File: src/rtl/bingo_pkg.sv
// bingo_pkg: shared types and width helpers for the bingo engine.
//   bingo_state_t : top-level game FSM states
//   EMPTY_NUM     : reserved number meaning "struck / empty entry"
//   pid_w/addr_w/cnt_w : derived width helpers used by bingo_core
package bingo_pkg;

   typedef enum logic [2:0] {
      ST_LOAD,
      ST_READY,
      ST_PLAY,
      ST_SCAN,
      ST_RESULT,
      ST_OVER
   } bingo_state_t;

   localparam int EMPTY_NUM = 0;

   // Player index width, at least one bit even for a single player.
   function automatic int pid_w(input int players);
      return (players > 1) ? $clog2(players) : 1;
   endfunction

   // Address width over a depth, at least one bit even for depth 1.
   function automatic int addr_w(input int depth);
      return (depth > 1) ? $clog2(depth) : 1;
   endfunction

   // Counter width able to hold 0..entries.
   function automatic int cnt_w(input int entries);
      return $clog2(entries + 1);
   endfunction

endpackage

File: src/rtl/card_mem.sv
// card_mem: card storage, one synchronous write port and one synchronous
// read port. The array has no reset; contents are rewritten by each load.
//   clk              : clock
//   wr_en/wr_addr/wr_data : write port
//   rd_en/rd_addr    : read request, data appears on rd_data after the edge
//   rd_data          : registered read data
module card_mem #(
   parameter int ENTRIES    = 16,
   parameter int ADDR_WIDTH = 4,
   parameter int DATA_WIDTH = 8
) (
   input  logic                  clk,
   input  logic                  wr_en,
   input  logic [ADDR_WIDTH-1:0] wr_addr,
   input  logic [DATA_WIDTH-1:0] wr_data,
   input  logic                  rd_en,
   input  logic [ADDR_WIDTH-1:0] rd_addr,
   output logic [DATA_WIDTH-1:0] rd_data
);

   logic [DATA_WIDTH-1:0] mem [ENTRIES];

   always_ff @(posedge clk) begin
      if (wr_en) mem[wr_addr] <= wr_data;
      if (rd_en) rd_data <= mem[rd_addr];
   end

endmodule

File: src/rtl/bingo_core.sv
// bingo_core: multi-player bingo engine.
// Loads PLAYERS cards of ENTRIES numbers, then for each draw scans the whole
// card memory, strikes matching entries, keeps a per-player remaining count
// and reports full-card winners (ties included).
//   clk, rst                  : clock, synchronous active-high reset
//   load_valid/load_number    : card number entry, accepted while load_ready
//   load_ready                : high in LOAD
//   start                     : READY->PLAY, or OVER->LOAD (new game)
//   draw_valid/draw_number    : drawn number, accepted while draw_ready
//   draw_ready                : high in PLAY
//   last_draw                 : most recently accepted draw
//   match_mask                : players struck by the last draw
//   remaining                 : packed per-player unstruck counts
//   winner_mask               : players with a completed card
//   game_over                 : high in OVER
//   busy                      : high in SCAN or RESULT
module bingo_core
   import bingo_pkg::*;
#(
   parameter int PLAYERS    = 2,
   parameter int ENTRIES    = 8,
   parameter int DATA_WIDTH = 8
) (
   input  logic                                 clk,
   input  logic                                 rst,
   input  logic                                 load_valid,
   input  logic [DATA_WIDTH-1:0]                load_number,
   output logic                                 load_ready,
   input  logic                                 start,
   input  logic                                 draw_valid,
   input  logic [DATA_WIDTH-1:0]                draw_number,
   output logic                                 draw_ready,
   output logic [DATA_WIDTH-1:0]                last_draw,
   output logic [PLAYERS-1:0]                   match_mask,
   output logic [PLAYERS*cnt_w(ENTRIES)-1:0]    remaining,
   output logic [PLAYERS-1:0]                   winner_mask,
   output logic                                 game_over,
   output logic                                 busy
);

   localparam int NUM    = PLAYERS * ENTRIES;
   localparam int PID_W  = pid_w(PLAYERS);
   localparam int ADDR_W = addr_w(NUM);
   localparam int CNT_W  = cnt_w(ENTRIES);
   localparam int ENT_W  = addr_w(ENTRIES);
   localparam logic [ADDR_W-1:0]     LAST_ADDR = ADDR_W'(NUM - 1);
   localparam logic [ENT_W-1:0]      LAST_ENT  = ENT_W'(ENTRIES - 1);
   localparam logic [DATA_WIDTH-1:0] EMPTY     = DATA_WIDTH'(EMPTY_NUM);

   bingo_state_t state, state_nx;

   // Address counters, each paired with a player/entry counter so the owning
   // player of an address is known without dividing by ENTRIES.
   logic [ADDR_W-1:0] load_ptr, scan_ptr;
   logic [PID_W-1:0]  load_pid, scan_pid;
   logic [ENT_W-1:0]  load_ent, scan_ent;
   logic              scan_issue;

   logic                  vld_p1;
   logic [ADDR_W-1:0]     addr_p1;
   logic [PID_W-1:0]      pid_p1;
   logic [DATA_WIDTH-1:0] rd_data_p1;
   logic                  hit_p1;

   logic [CNT_W-1:0]   cnt [PLAYERS];
   logic [PLAYERS-1:0] has_card, acc, win;

   logic                  load_fire, draw_fire, new_game;
   logic                  mem_we, mem_re;
   logic [ADDR_W-1:0]     mem_waddr;
   logic [DATA_WIDTH-1:0] mem_wdata;

   assign load_fire = (state == ST_LOAD) && load_valid;
   assign draw_fire = (state == ST_PLAY) && draw_valid;
   assign new_game  = (state == ST_OVER) && start;
   assign mem_re    = (state == ST_SCAN) && scan_issue;

   // A zero entry is already struck, so a drawn zero never matches.
   assign hit_p1 = vld_p1 && (rd_data_p1 == last_draw) && (rd_data_p1 != EMPTY);

   always_comb begin
      win = '0;
      for (int p = 0; p < PLAYERS; p++)
         win[p] = has_card[p] && (cnt[p] == '0);
   end

   always_ff @(posedge clk) begin
      if (rst) state <= ST_LOAD;
      else     state <= state_nx;
   end

   always_comb begin
      state_nx = state;
      case (state)
         ST_LOAD:   if (load_fire && (load_ptr == LAST_ADDR)) state_nx = ST_READY;
         ST_READY:  if (start) state_nx = ST_PLAY;
         ST_PLAY:   if (draw_valid) state_nx = ST_SCAN;
         // The cycle after the last read issue is the compare drain cycle.
         ST_SCAN:   if (!scan_issue) state_nx = ST_RESULT;
         ST_RESULT: state_nx = (|win) ? ST_OVER : ST_PLAY;
         ST_OVER:   if (start) state_nx = ST_LOAD;
         default:   state_nx = ST_LOAD;
      endcase
   end

   // Loads and strikes never coincide (different states); writes are
   // suppressed on the reset edge so an aborted scan leaves no trace.
   always_comb begin
      mem_we    = 1'b0;
      mem_waddr = load_ptr;
      mem_wdata = load_number;
      if (load_fire) begin
         mem_we = 1'b1;
      end else if (hit_p1) begin
         mem_we    = 1'b1;
         mem_waddr = addr_p1;
         mem_wdata = EMPTY;
      end
      if (rst) mem_we = 1'b0;
   end

   card_mem #(
      .ENTRIES    (NUM),
      .ADDR_WIDTH (ADDR_W),
      .DATA_WIDTH (DATA_WIDTH)
   ) u_card_mem (
      .clk     (clk),
      .wr_en   (mem_we),
      .wr_addr (mem_waddr),
      .wr_data (mem_wdata),
      .rd_en   (mem_re),
      .rd_addr (scan_ptr),
      .rd_data (rd_data_p1)
   );

   always_ff @(posedge clk) begin
      if (rst) begin
         load_ptr    <= '0;
         load_pid    <= '0;
         load_ent    <= '0;
         scan_ptr    <= '0;
         scan_pid    <= '0;
         scan_ent    <= '0;
         scan_issue  <= 1'b0;
         vld_p1      <= 1'b0;
         last_draw   <= '0;
         match_mask  <= '0;
         winner_mask <= '0;
         acc         <= '0;
         has_card    <= '0;
      end else begin
         vld_p1 <= mem_re;
         if (load_fire) begin
            load_ptr <= load_ptr + ADDR_W'(1);
            if (load_ent == LAST_ENT) begin
               load_ent <= '0;
               load_pid <= load_pid + PID_W'(1);
            end else begin
               load_ent <= load_ent + ENT_W'(1);
            end
            if (load_number != EMPTY) has_card[load_pid] <= 1'b1;
         end
         if (draw_fire) begin
            last_draw  <= draw_number;
            acc        <= '0;
            scan_issue <= 1'b1;
            scan_ptr   <= '0;
            scan_pid   <= '0;
            scan_ent   <= '0;
         end
         if (mem_re) begin
            if (scan_ptr == LAST_ADDR) scan_issue <= 1'b0;
            scan_ptr <= scan_ptr + ADDR_W'(1);
            if (scan_ent == LAST_ENT) begin
               scan_ent <= '0;
               scan_pid <= scan_pid + PID_W'(1);
            end else begin
               scan_ent <= scan_ent + ENT_W'(1);
            end
         end
         if (hit_p1) acc[pid_p1] <= 1'b1;
         if (state == ST_RESULT) begin
            match_mask  <= acc;
            winner_mask <= win;
         end
         if (new_game) begin
            load_ptr    <= '0;
            load_pid    <= '0;
            load_ent    <= '0;
            last_draw   <= '0;
            match_mask  <= '0;
            winner_mask <= '0;
            acc         <= '0;
            has_card    <= '0;
         end
      end
   end

   // Read stage -> compare stage: address and owner travel with the read data.
   always_ff @(posedge clk) begin
      addr_p1 <= scan_ptr;
      pid_p1  <= scan_pid;
   end

   always_ff @(posedge clk) begin
      if (rst) begin
         for (int p = 0; p < PLAYERS; p++) cnt[p] <= '0;
      end else begin
         for (int p = 0; p < PLAYERS; p++) begin
            if (new_game)
               cnt[p] <= '0;
            else if (load_fire && (load_number != EMPTY) && (load_pid == PID_W'(p)))
               cnt[p] <= cnt[p] + CNT_W'(1);
            else if (hit_p1 && (pid_p1 == PID_W'(p)))
               cnt[p] <= cnt[p] - CNT_W'(1);
         end
      end
   end

   for (genvar g = 0; g < PLAYERS; g++) begin : g_rem
      assign remaining[g*CNT_W +: CNT_W] = cnt[g];
   end

   assign load_ready = (state == ST_LOAD);
   assign draw_ready = (state == ST_PLAY);
   assign game_over  = (state == ST_OVER);
   assign busy       = (state == ST_SCAN) || (state == ST_RESULT);

endmodule

File: config.mk
export PLATFORM = asap7
export DESIGN_NAME = bingo_core
export DESIGN_NICKNAME = d
export VERILOG_FILES = /design/src/rtl/bingo_pkg.sv /design/src/rtl/card_mem.sv /design/src/rtl/bingo_core.sv
export SDC_FILE = /design/constraint.sdc
export NUM_CORES = 1
export LEC_CHECK = 0
export ABC_AREA = 1
export BUFFER_PORTS_ARGS = -buffer_cell BUFx2_ASAP7_75t_R
export CAP_MARGIN = 30
export CORE_MARGIN = 1.5
export CORE_UTILIZATION = 55
export CORNER = BC
export DETAILED_ROUTE_END_ITERATION = 7
export GPL_TIMING_DRIVEN = 0
export HOLD_SLACK_MARGIN = 6.0
export PLACE_DENSITY_LB_ADDON = 0.3
export SYNTH_ARGS = -nofsm -noshare
export SYNTH_HDL_FRONTEND = slang
export SYNTH_SLANG_ARGS = --single-unit
File: constraint.sdc
# times in ps, capacitances in fF
create_clock -name clk -period 300 [get_ports clk]
set_input_delay 30 -clock clk [delete_from_list [all_inputs] [get_ports clk]]
set_output_delay 30 -clock clk [all_outputs]
set_load 10 [all_outputs]
==> impl_metrics.sql, run 1 <==
INSERT INTO impl_metrics (metric_group, metric, value, unit) VALUES
('critical_path', 'cpPeakStageDelay', '53', 'ps'),
('route', 'initialDrtViolationCount', '199', ''),
('power', 'worst_ir_drop_vdd', '6.952', 'mV'),
('route', 'via_per_inst', '7.444', ''),
('timing', 'tns', '0', 'ps'),
('synth', 'yosys_warnings', '1', ''),
('power', 'power_frac_clock', '28.8', '%'),
('critical_path', 'reg2regPathDepth', '12', ''),
('power', 'power.sequential.fraction', '40.1', '%'),
('placement', 'place.port_buffers', '43', ''),
('cells_and_area', 'post-route-cell-area', '178.7', 'um^2'),
('synth', 'syn-mean-instance-area', '0.1274', 'um^2'),
('route', 'via_count', '11250', ''),
('route', 'drt_drc_violations_left', '0', ''),
('timing', 'final_hold_viol_count', '0', ''),
('power', 'power_density', '17540', 'nW/um^2'),
('timing', 'max_slew.worst_pin.slew', '78.42', 'ps'),
('timing', 'slew_viol_final', '0', ''),
('floorplan', 'floorplan.die.height', '20.20', 'um'),
('floorplan', 'fp.coreArea', '292.1', 'um^2'),
('cts', 'cts_max_path_buffers', '2', ''),
('synth', 'ys_top_cells_by_count', '211 x INVx1_ASAP7_75t_R, 186 x DFFHQNx1_ASAP7_75t_R, 167 x NAND2x1_ASAP7_75t_R', ''),
('timing', 'upper_clock_frequency_limit', '3414', 'MHz'),
('cells_and_area', 'antenna_cells', '0', ''),
('critical_path', 'critical_path_class', 'flip-flop to flip-flop', ''),
('run_status', 'status', 'finished, final reports clean', ''),
('critical_path', 'startpoint_type', 'flip-flop', ''),
('route', 'wire_per_inst', '2.407', 'um'),
('critical_path', 'path_depth', '12', ''),
('timing', 'grt_setup_unrepaired', 'false', ''),
('power', 'power_switching_share', '34.79', '%'),
('grt', 'first_pass_grt_wire_length', '5516', 'um'),
('placement', 'postPlaceCellArea', '169.6', 'um^2'),
('cts', 'path_clk_slew', '15', 'ps'),
('route', 'routed_wl', '3637', 'um'),
('power', 'power.leakage', '113.7', 'nW'),
('floorplan', 'dieArea', '408.2', 'um^2'),
('synth', 'synth_seq_cells', '186', ''),
('cells_and_area', 'post-route-util', '61.19', '%'),
('critical_path', 'critical_path_arrival', '347', 'ps'),
('synth', 'syn_area', '162.8', 'um^2'),
('critical_path', 'timing.critical_path.cells', 'AND3x1, BUFx3, AND2x4, INVx4, NAND3x2, BUFx6f, BUFx6f, AND2x2, BUFx2, BUFx3, NAND3x1, NAND2x1', ''),
('grt', 'via_count_of_the_first_global_routing_pass', '10100', ''),
('route', 'final_antenna_net_count', '0', ''),
('power', 'p_comb_share', '31.1', '%'),
('synth', 'synth_area_leaders', 'DFFHQNx1_ASAP7_75t_R 33%, NAND3x1_ASAP7_75t_R 13%, OAI21x1_ASAP7_75t_R 10%, NAND2x1_ASAP7_75t_R 9.0%, INVx1_ASAP7_75t_R 5.7%', ''),
('route', 'drt_first_pass_iters', '4', ''),
('cts', 'tritoncts', 'built', ''),
('cts', 'clock_sinks', '186', ''),
('critical_path', 'cp_max_fo', '10', ''),
('placement', 'dpl.hpwl', '2640', 'um'),
('placement', 'gp_congestion', '0.5965', ''),
('power', 'switching_power', '1.090', 'mW'),
('synth', 'yosysSeqAreaShare', '33.32', '%'),
('timing', 'slew_headroom', '75.49', '%'),
('floorplan', 'die_x', '20.20', 'um'),
('timing', 'post-route-min-period', '292.9', 'ps'),
('synth', 'synth.top_cell.area_share', '33.32', '%'),
('cells_and_area', 'drive_gt1_share', '23.32', '%'),
('synth', 'ys.flop_type', 'DFFHQNx1_ASAP7_75t_R', ''),
('synth', 'postSynthCellCount', '1278', ''),
('timing', 'setup_viol_count_final', '0', ''),
('timing', 'final_critical_path_share_of_the_clock_period', '97.64', '%'),
('run', 'maxCapViolCount', '0', ''),
('cts', 'tritoncts_buffers', '17', ''),
('critical_path', 'setup.worst_path.end_class', 'flip-flop', ''),
('grt', 'grt_remaining_overflow', '0', ''),
('critical_path', 'critPathBufInv', '6', ''),
('cts', 'cts_root_buf', 'BUFx4_ASAP7_75t_R', ''),
('min_path', 'hold_crit_class', 'input pin to flip-flop', ''),
('power', 'internal-power', '2.044', 'mW');
## power by group through the flow
stage	logic (mW)	registers, mW	clock network (mW)
finish	0.974	1.26	0.904
global route	1.02	1.26	0.933
CTS	0.969	1.26	0.907
detailed placement	0.952	1.29	0
global placement	0.943	1.28	0
floorplan	0.846	1.28	0
## per-stage QoR
stage / hold WS (ps) / setup slack [ps] / power (mW) / cells
2_1_floorplan: 31.96 / 2.502 / 2.121 / 1278
3_3_place_gp: 32.84 / 2.921 / 2.227 / 1447
3_5_place_dp: 33.84 / 0.9651 / 2.238 / 1447
4_1_cts: 9.756 / 3.612 / 3.132 / 1509
5_1_grt: 10.89 / 0.01599 / 3.212 / 1511
6_report: 12.36 / 7.088 / 3.134 / 1511
## area by class of cell
type / instances / area, um^2
fill: 1513 / 113.4
multi-input combinational: 774 / 89.45
sequential: 186 / 54.31
inverter: 218 / 9.696
buffer: 100 / 9.608
timing repair buffer: 75 / 5.497
clock buffer: 22 / 4.986
tap: 126 / 3.674
clock inverter: 10 / 1.516
## per-layer routing
metal	wire [um]	vias up	part of all wire [%]	GRT usage [%]
M1	-	4333	-	-
M2	1353	6176	37	24.89
M3	1833	666	50	22.97
M4	380	71	10	2.631
M5	66	2	1.8	1.788
M6	3	0	0.082	0
M7	0	-	0	0
## cell families after synthesis
kind of cell	Yosys count	synth area share [%]
flip-flops	186	33.32
XOR/XNOR	13	1.281
AND/OR/NAND/NOR	414	29.11
AO/OA/AOI/OAI	346	24.40
buffers and inverters	318	11.76
adder cells (fa/ha/maj)	1	0.1254
## sequential cells by signal (all words and copies together), names as in the netlist
| signal | count |
|---|---|
| acc | 2 |
| addr_p1 | 4 |
| cnt | 8 |
| has_card | 2 |
| last_draw | 8 |
| load_ent | 3 |
| load_pid | 1 |
| load_ptr | 4 |
| match_mask | 2 |
| pid_p1 | 1 |
| scan_ent | 3 |
| scan_issue | 1 |
| scan_pid | 1 |
| scan_ptr | 4 |
| state | 3 |
| u_card_mem.mem | 128 |
| u_card_mem.rd_data | 8 |
| vld_p1 | 1 |
| winner_mask | 2 |
## cells in the final DEF, fill, tap and decap left out, types with 9 or more instances in the layout
cell type and instances:
AO221x1_ASAP7_75t_R 34, AND2x2_ASAP7_75t_R 20, NAND2x1_ASAP7_75t_R 166, BUFx3_ASAP7_75t_R 28
OAI21x1_ASAP7_75t_R 143, BUFx2_ASAP7_75t_R 121, NOR2x1_ASAP7_75t_R 44, AOI21x1_ASAP7_75t_R 29
XOR2x2_ASAP7_75t_R 9, BUFx10_ASAP7_75t_R 16, OA21x2_ASAP7_75t_R 48, INVx1_ASAP7_75t_R 210
DFFHQNx1_ASAP7_75t_R 181, AOI22x1_ASAP7_75t_R 11, AND3x1_ASAP7_75t_R 21, AO21x1_ASAP7_75t_R 68
NAND3x1_ASAP7_75t_R 135, BUFx6f_ASAP7_75t_R 26
## final timing paths
check	start	slack (ps)	to
max reg2reg	state[2]	7	u_card_mem.mem[7][5]
min reg2reg	scan_pid	34	pid_p1
min	start	12	state[2]
max	state[2]	7	u_card_mem.mem[7][5]
## worst reg2reg max path, stage by stage, from the launching register on
cell	delay (ps)
DFFHQNx1_ASAP7_75t_R	53
AND3x1_ASAP7_75t_R	25
BUFx3_ASAP7_75t_R	17
AND2x4_ASAP7_75t_R	21
INVx4_ASAP7_75t_R	9
NAND3x2_ASAP7_75t_R	15
BUFx6f_ASAP7_75t_R	20
BUFx6f_ASAP7_75t_R	18
AND2x2_ASAP7_75t_R	15
BUFx2_ASAP7_75t_R	27
BUFx3_ASAP7_75t_R	36
NAND3x1_ASAP7_75t_R	17
NAND2x1_ASAP7_75t_R	10
## timing repair
item / 4_1_cts / 5_1_grt
endpoints found under the setup margin: 0 / 100
gates resized for setup: 0 / 15
setup buffers: 0 / 2
hold buffers: 30 / 0
endpoints found under the hold margin: 15 / 0
Note: power is estimated with default switching activity, not from simulation.
==> inputs of run 2 (changes only) <==
--- a/config.mk
+++ b/config.mk
@@ -8,8 +8,10 @@
 export ABC_AREA = 1
 export BUFFER_PORTS_ARGS = -buffer_cell BUFx2_ASAP7_75t_R
 export CAP_MARGIN = 30
+export CELL_PAD_IN_SITES_DETAIL_PLACEMENT = 1
+export CELL_PAD_IN_SITES_GLOBAL_PLACEMENT = 2
 export CORE_MARGIN = 1.5
-export CORE_UTILIZATION = 55
+export CORE_UTILIZATION = 42
 export CORNER = BC
 export DETAILED_ROUTE_END_ITERATION = 7
 export GPL_TIMING_DRIVEN = 0
==> run 2 against run 1 <==
- final cell count rose by 2.4%
- clock-buffer cell count up 2
- setup slack improved by 2.5 ps
- cell area increased by 1.4%
- via count is 0.25% higher
- register-to-register slack improved by 3 ps
- critical endpoint is now u_card_mem.mem[5][1]
- power is 3.0% higher
- clock skew rose by 1.2 ps
- first-iteration DRC count shrank 12%
==> impl_metrics.sql, run 2 (synthesized netlist as in run 1, its figures left out) <==
INSERT INTO impl_metrics (metric_group, metric, value, unit) VALUES
('critical_path', 'critical_path_arrival', '349', 'ps'),
('floorplan', 'fp.coreArea', '382.1', 'um^2'),
('cells_and_area', 'most-common-layout-cells', '210 x INVx1_ASAP7_75t_R, 176 x DFFHQNx1_ASAP7_75t_R, 166 x NAND2x1_ASAP7_75t_R', ''),
('timing', 'slew_viol_final', '0', ''),
('grt', 'grt_remaining_overflow', '0', ''),
('timing', 'final_critical_path_share_of_the_clock_period', '96.80', '%'),
('route', 'routed_wl', '4155', 'um'),
('placement', 'gp_congestion', '0.5794', ''),
('min_path', 'hold_crit_class', 'input pin to flip-flop', ''),
('power', 'worst_ir_drop_vdd', '5.447', 'mV'),
('cells_and_area', 'drive_gt1_share', '24.79', '%'),
('floorplan', 'dieArea', '514.7', 'um^2'),
('power', 'power_density', '17810', 'nW/um^2'),
('timing', 'tns', '0', 'ps'),
('cts', 'htreeDepth', '4', ''),
('grt', 'grt_start_max_net_pins', '17', ''),
('floorplan', 'floorplan.rows', '72', ''),
('route', 'initialDrtViolationCount', '176', ''),
('floorplan', 'die_x', '22.69', 'um'),
('cells_and_area', 'mostFrequentLayoutCell', 'INVx1_ASAP7_75t_R', ''),
('route', 'm4_wirelength', '267', 'um'),
('cells_and_area', 'layout.cells.non_filler', '1548', ''),
('placement', 'place.port_buffers', '43', ''),
('floorplan', 'floorplan.die.height', '22.69', 'um'),
('cts', 'tritoncts', 'built', ''),
('cells_and_area', 'design.final.nets', '1413', ''),
('critical_path', 'critical_path_class', 'flip-flop to flip-flop', ''),
('route', 'drt_drc_violations_left', '0', ''),
('cts', 'tritoncts_buffers', '17', ''),
('grt', 'first_pass_grt_wire_length', '6194', 'um'),
('cts', 'latest_clock_arrival_within_the_worst_skew_pair', '69', 'ps'),
('route', 'via_count', '11280', ''),
('placement', 'placed_cells_incl_taps', '1465', ''),
('timing', 'final.setup_skew', '6.640', 'ps'),
('critical_path', 'startpoint_type', 'flip-flop', ''),
('grt', 'groute.usage.overall', '10.01', '%'),
('timing', 'final_hold_viol_count', '0', ''),
('cts', 'cts_root_buf', 'BUFx4_ASAP7_75t_R', ''),
('timing', 'post-route-min-period', '290.4', 'ps'),
('route', 'wl_m2', '1757', 'um'),
('route', 'route.m3.wl', '2051', 'um'),
('run', 'maxCapViolCount', '0', ''),
('power', 'power.leakage', '116.6', 'nW'),
('cts', 'path_clk_slew', '17', 'ps'),
('route', 'routed.top_layer', 'M5', ''),
('floorplan', 'floorplan.io_pins', '45', ''),
('grt', 'via_count_of_the_first_global_routing_pass', '10650', ''),
('cells_and_area', 'largest_register_ffs', '128', ''),
('timing', 'setup_viol_count_final', '0', ''),
('cells_and_area', 'top_register', 'u_card_mem.mem', ''),
('floorplan', 'initial_utilization', '42.60', '%'),
('critical_path', 'cp_max_fo', '10', ''),
('cells_and_area', 'post-route-cell-area', '181.2', 'um^2'),
('timing', 'max_slew.worst_pin.slew', '77.60', 'ps'),
('run_status', 'status', 'finished, final reports clean', ''),
('critical_path', 'setup.worst_path.end_class', 'flip-flop', ''),
('power', 'power_total', '3.227', 'mW'),
('route', 'final_antenna_net_count', '0', ''),
('critical_path', 'cp_data_required_time', '359', 'ps'),
('cts', 'cts_max_path_buffers', '2', ''),
('timing', 'slew_headroom', '75.75', '%'),
('route', 'wire_per_inst', '2.684', 'um'),
('timing', 'upper_clock_frequency_limit', '3444', 'MHz'),
('cts', 'clock_sinks', '186', ''),
('route', 'via_per_inst', '7.284', ''),
('placement', 'postPlaceCellArea', '170.1', 'um^2'),
('route', 'drt_first_pass_iters', '6', ''),
('cells_and_area', 'antenna_cells', '0', ''),
('cells_and_area', 'area_growth_syn_to_layout', '11.33', '%'),
('placement', 'dpl.hpwl', '3000', 'um');
## run 2: changes by cell type in the layout (fill, tap and decap cells not counted), sizes merged
cell / delta
CKINVDC: -2
BUF: +21
## run 2: per-layer routing
metal | vias to the layer above | GRT usage (%)
M1 | 4370 | -
M2 | 6452 | 23.35
M3 | 399 | 20.13
M4 | 55 | 3.111
M5 | 0 | 2.033
M6 | 0 | 0
M7 | - | 0
## run 2: layout make-up
type	instances	area, um^2
buffer	100	9.856
timing repair buffer	94	7.144
tap	144	4.199
inverter	218	9.696
multi-input combinational	774	89.51
clock buffer	24	5.701
fill	2539	200.9
sequential	186	54.38
clock inverter	8	0.7290
## run 2: final timing paths
kind | from | end | slack, ps | cells after the start
worst min-delay path | draw_number[6] | last_draw[6] | 12 | 5
worst max-delay path | state[0] | u_card_mem.mem[5][1] | 10 | 12
worst max register to register | state[0] | u_card_mem.mem[5][1] | 10 | 12
worst min register to register | scan_pid | pid_p1 | 33 | 1
## run 2: report_power, final
group	internal [mW]	total, mW	switching (mW)
Clock	0.564	0.957	0.393
Combinational	0.399	1.01	0.616
Sequential	1.17	1.26	0.0889
## run 2: worst max-delay path: stages (launching register included)
cell and delay, ps:
DFFHQNx1_ASAP7_75t_R 48, AND3x1_ASAP7_75t_R 22, BUFx3_ASAP7_75t_R 17, AND2x4_ASAP7_75t_R 20
INVx4_ASAP7_75t_R 8, NAND3x2_ASAP7_75t_R 15, BUFx6f_ASAP7_75t_R 19, BUFx12f_ASAP7_75t_R 16
OAI21x1_ASAP7_75t_R 23, NAND2x2_ASAP7_75t_R 27, BUFx6f_ASAP7_75t_R 23, OAI21x1_ASAP7_75t_R 10
NAND2x1_ASAP7_75t_R 10
## run 2: per-stage QoR
| stage | hold WS (ps) | setup slack, ps | utilization, % |
|---|---|---|---|
| 6_report | 12.32 | 9.601 | 47.42 |
| 5_1_grt | 6.277 | -0.5286 | 47.42 |
| 4_1_cts | 7.846 | 0.6457 | 46.81 |
| 3_5_place_dp | 33.35 | -2.595 | 44.52 |
| 3_3_place_gp | 33.47 | -1.894 | 44.52 |
| 2_1_floorplan | 31.96 | 2.502 | - |
## run 2: what timing repair did
action / in CTS / in global routing
setup endpoints to repair: 5 / 124
gates resized for setup: 2 / 25
pin swaps: 0 / 7
hold endpoints to repair: 19 / 0
hold buffers: 31 / 0
setup buffers: 0 / 20
==> inputs of run 3 (changes only) <==
--- a/config.mk
+++ b/config.mk
@@ -17,6 +17,8 @@
 export GPL_TIMING_DRIVEN = 0
 export HOLD_SLACK_MARGIN = 6.0
 export PLACE_DENSITY_LB_ADDON = 0.3
+export SETUP_SLACK_MARGIN = 30.0
+export SLEW_MARGIN = 15
 export SYNTH_ARGS = -nofsm -noshare
 export SYNTH_HDL_FRONTEND = slang
 export SYNTH_SLANG_ARGS = --single-unit
==> constraint.sdc (replaced) <==
# times in ps, capacitances in fF
create_clock -name clk -period 300 [get_ports clk]
set_input_delay 60 -clock clk [delete_from_list [all_inputs] [get_ports clk]]
set_output_delay 60 -clock clk [all_outputs]
set_load 10 [all_outputs]
==> run 3 against run 2 <==
- sequential share of layout area fell by 1.4 points
- sequential power barely moved
- register-to-register slack improved by 3 ps
- routed wire length rose by 4.6%
- clock-buffer cell count rose by 6
- cell area rose by 5.1%
- clock skew fell by 1.9 ps
- die area did not move
- non-clock buffer count rose by 29
- critical path type unchanged
==> impl_metrics.sql, run 3 (synthesized netlist as in run 1, its figures left out) <==
INSERT INTO impl_metrics (metric_group, metric, value, unit) VALUES
('critical_path', 'critical_path_class', 'flip-flop to flip-flop', ''),
('grt', 'grt_start_max_net_pins', '17', ''),
('power', 'power_density', '16750', 'nW/um^2'),
('floorplan', 'fp.coreArea', '382.1', 'um^2'),
('critical_path', 'cp_max_fo', '10', ''),
('critical_path', 'cpPeakStageDelay', '52', 'ps'),
('floorplan', 'floorplan.rows', '72', ''),
('grt', 'grt_remaining_overflow', '0', ''),
('route', 'initialDrtViolationCount', '191', ''),
('floorplan', 'die_x', '22.69', 'um'),
('grt', 'grt_use_m2', '23.90', '%'),
('placement', 'gp_congestion', '0.5824', ''),
('route', 'via_count', '11590', ''),
('route', 'routed_wl', '4346', 'um'),
('timing', 'slew_headroom', '77.81', '%'),
('min_path', 'hold_crit_class', 'input pin to flip-flop', ''),
('grt', 'groute.usage.overall', '10.25', '%'),
('route', 'final_antenna_net_count', '0', ''),
('route', 'drt_drc_violations_left', '0', ''),
('cts', 'cts_root_buf', 'BUFx4_ASAP7_75t_R', ''),
('cells_and_area', 'post-route-util', '49.83', '%'),
('cells_and_area', 'most-common-layout-cells', '207 x INVx1_ASAP7_75t_R, 175 x DFFHQNx1_ASAP7_75t_R, 164 x NAND2x1_ASAP7_75t_R', ''),
('route', 'drt_first_pass_iters', '4', ''),
('critical_path', 'crit_path_start', 'state[1]', ''),
('floorplan', 'dieArea', '514.7', 'um^2'),
('cells_and_area', 'mostFrequentLayoutCell', 'INVx1_ASAP7_75t_R', ''),
('floorplan', 'initial_utilization', '42.60', '%'),
('cells_and_area', 'drive_gt1_share', '28.33', '%'),
('run_status', 'status', 'finished, final reports clean', ''),
('critical_path', 'critical_path_arrival', '344', 'ps'),
('timing', 'upper_clock_frequency_limit', '3476', 'MHz'),
('critical_path', 'cp_data_required_time', '356', 'ps'),
('min_path', 'worst_hold_path_depth', '2', ''),
('timing', 'fin_hold_ws', '12.79', 'ps'),
('cts', 'path_clk_slew', '14', 'ps'),
('cells_and_area', 'largest_register_ffs', '128', ''),
('timing', 'setup_viol_count_final', '0', ''),
('min_path', 'worst_min_path_start', 'rst', ''),
('timing', 'final.setup_skew', '4.733', 'ps'),
('cts', 'tritoncts', 'built', ''),
('run', 'maxCapViolCount', '0', ''),
('critical_path', 'setup.worst_path.end_class', 'flip-flop', ''),
('timing', 'slew_viol_final', '0', ''),
('timing', 'max_slew.worst_pin.slew', '70.99', 'ps'),
('power', 'worst_ir_drop_vdd', '5.883', 'mV'),
('timing', 'final_hold_viol_count', '0', ''),
('cts', 'htreeDepth', '4', ''),
('floorplan', 'floorplan.die.height', '22.69', 'um'),
('timing', 'grt_setup_unrepaired', 'true', ''),
('critical_path', 'timing.critical_path.cells', 'AND3x1, BUFx6f, AND2x4, INVx4, NAND3x2, BUFx6f, BUFx12f, NAND2x2, OAI21x1, BUFx6f, NOR2x2, BUFx6f, NAND3x1, NAND2x1', ''),
('cts', 'clock_sinks', '186', ''),
('grt', 'via_count_of_the_first_global_routing_pass', '10800', ''),
('grt', 'groute.layer.m3.usage', '21.75', '%'),
('grt', 'm4_use_gr', '2.409', '%'),
('critical_path', 'worst_path_most_repeated_cell', 'BUFx6f_ASAP7_75t_R', ''),
('power', 'power.leakage', '131.5', 'nW'),
('route', 'wire_per_inst', '2.756', 'um'),
('grt', 'grt_most_used_layer', 'M2', ''),
('timing', 'final_critical_path_share_of_the_clock_period', '95.88', '%'),
('cells_and_area', 'top_register', 'u_card_mem.mem', ''),
('placement', 'place.port_buffers', '43', ''),
('cells_and_area', 'area_growth_syn_to_layout', '16.98', '%'),
('timing', 'post-route-min-period', '287.6', 'ps'),
('critical_path', 'startpoint_type', 'flip-flop', ''),
('cts', 'latest_clock_arrival_within_the_worst_skew_pair', '67', 'ps'),
('route', 'via_per_inst', '7.351', ''),
('cts', 'cts_max_path_buffers', '2', ''),
('critical_path', 'rr_startpoint', 'state[1]', ''),
('cts', 'tritoncts_buffers', '17', ''),
('floorplan', 'floorplan.io_pins', '45', ''),
('critical_path', 'reg2regPathDepth', '14', ''),
('critical_path', 'crit_path_top_delay_cell', 'DFFHQNx2_ASAP7_75t_R', ''),
('power', 'power_total', '3.190', 'mW'),
('placement', 'dpl.hpwl', '3022', 'um'),
('cells_and_area', 'antenna_cells', '0', ''),
('grt', 'first_pass_grt_wire_length', '6372', 'um'),
('cells_and_area', 'design.final.nets', '1442', '');
==> run 3: cell count changes in the layout (fill, tap and decap cells not counted), moves of 2 or more <==
cell                 before  now
BUFx2_ASAP7_75t_R       120   89
BUFx4f_ASAP7_75t_R        4   17
AND3x1_ASAP7_75t_R       21   19
INVx5_ASAP7_75t_R         5    2
NAND3x2_ASAP7_75t_R       1   21
NAND3x1_ASAP7_75t_R     135  115
BUFx12f_ASAP7_75t_R       1   19
INVx1_ASAP7_75t_R       210  207
BUFx3_ASAP7_75t_R        44   70
BUFx24_ASAP7_75t_R        4    1
BUFx6f_ASAP7_75t_R       26   36
NAND2x2_ASAP7_75t_R       8   10
NAND2x1_ASAP7_75t_R     166  164
==> run 3: critical path, delay by kind of cell, from the launching register on <==
kind | cells | cell delay (ps)
flops | 1 | 52
simple gates | 7 | 91
compound gates | 1 | 17
buf+inv | 6 | 99
==> run 3: where the power goes <==
part | total [mW] | switching [mW] | internal [mW]
sequential | 1.26 | 0.0878 | 1.17
clock | 0.841 | 0.360 | 0.482
combinational | 1.09 | 0.641 | 0.451
==> run 3: metal layers <==
| layer | vias up | part of all wire, % | wire, um |
|---|---|---|---|
| M5 | 0 | 1.4 | 61 |
| M3 | 522 | 51 | 2211 |
| M2 | 6591 | 41 | 1766 |
| M1 | 4412 | - | - |
| M4 | 67 | 7.0 | 306 |
| M6 | 0 | 0 | 0 |
| M7 | - | 0 | 0 |
==> run 3: final cells by class <==
class | instances | area, um^2
Buffer | 100 | 12.15
Clock buffer | 30 | 5.293
Clock inverter | 2 | 0.2041
Fill cell | 2492 | 191.7
Inverter | 218 | 9.783
Multi-Input combinational cell | 774 | 92.39
Sequential cell | 186 | 54.40
Tap cell | 144 | 4.199
Timing Repair Buffer | 123 | 12.00
==> run 3: through the flow <==
stage	worst slack, ps	std cells	TNS [ps]	area, um^2
finish	12.35	1577	0	190.4
global placement	-0.8731	1465	-2.552	170.5
detailed placement	-0.7119	1465	-3.779	170.5
CTS	14.25	1562	0	185.6
global route	2.931	1577	0	190.4
floorplan	28.79	1278	0	163.1
==> run 3: worst paths after layout <==
kind / to / slack (ps)
max reg2reg: u_card_mem.mem[4][4] / 12
max: u_card_mem.mem[4][4] / 12
min: scan_ent[1] / 13
min reg2reg: pid_p1 / 31
==> run 3: repair_timing <==
item	4_1_cts	5_1_grt
hold endpoints to repair	4	4
hold buffers	4	4
setup buffers	44	11
pin swaps	43	39
gates cloned	17	0
gates resized for setup	104	43
setup endpoints to repair	128	130
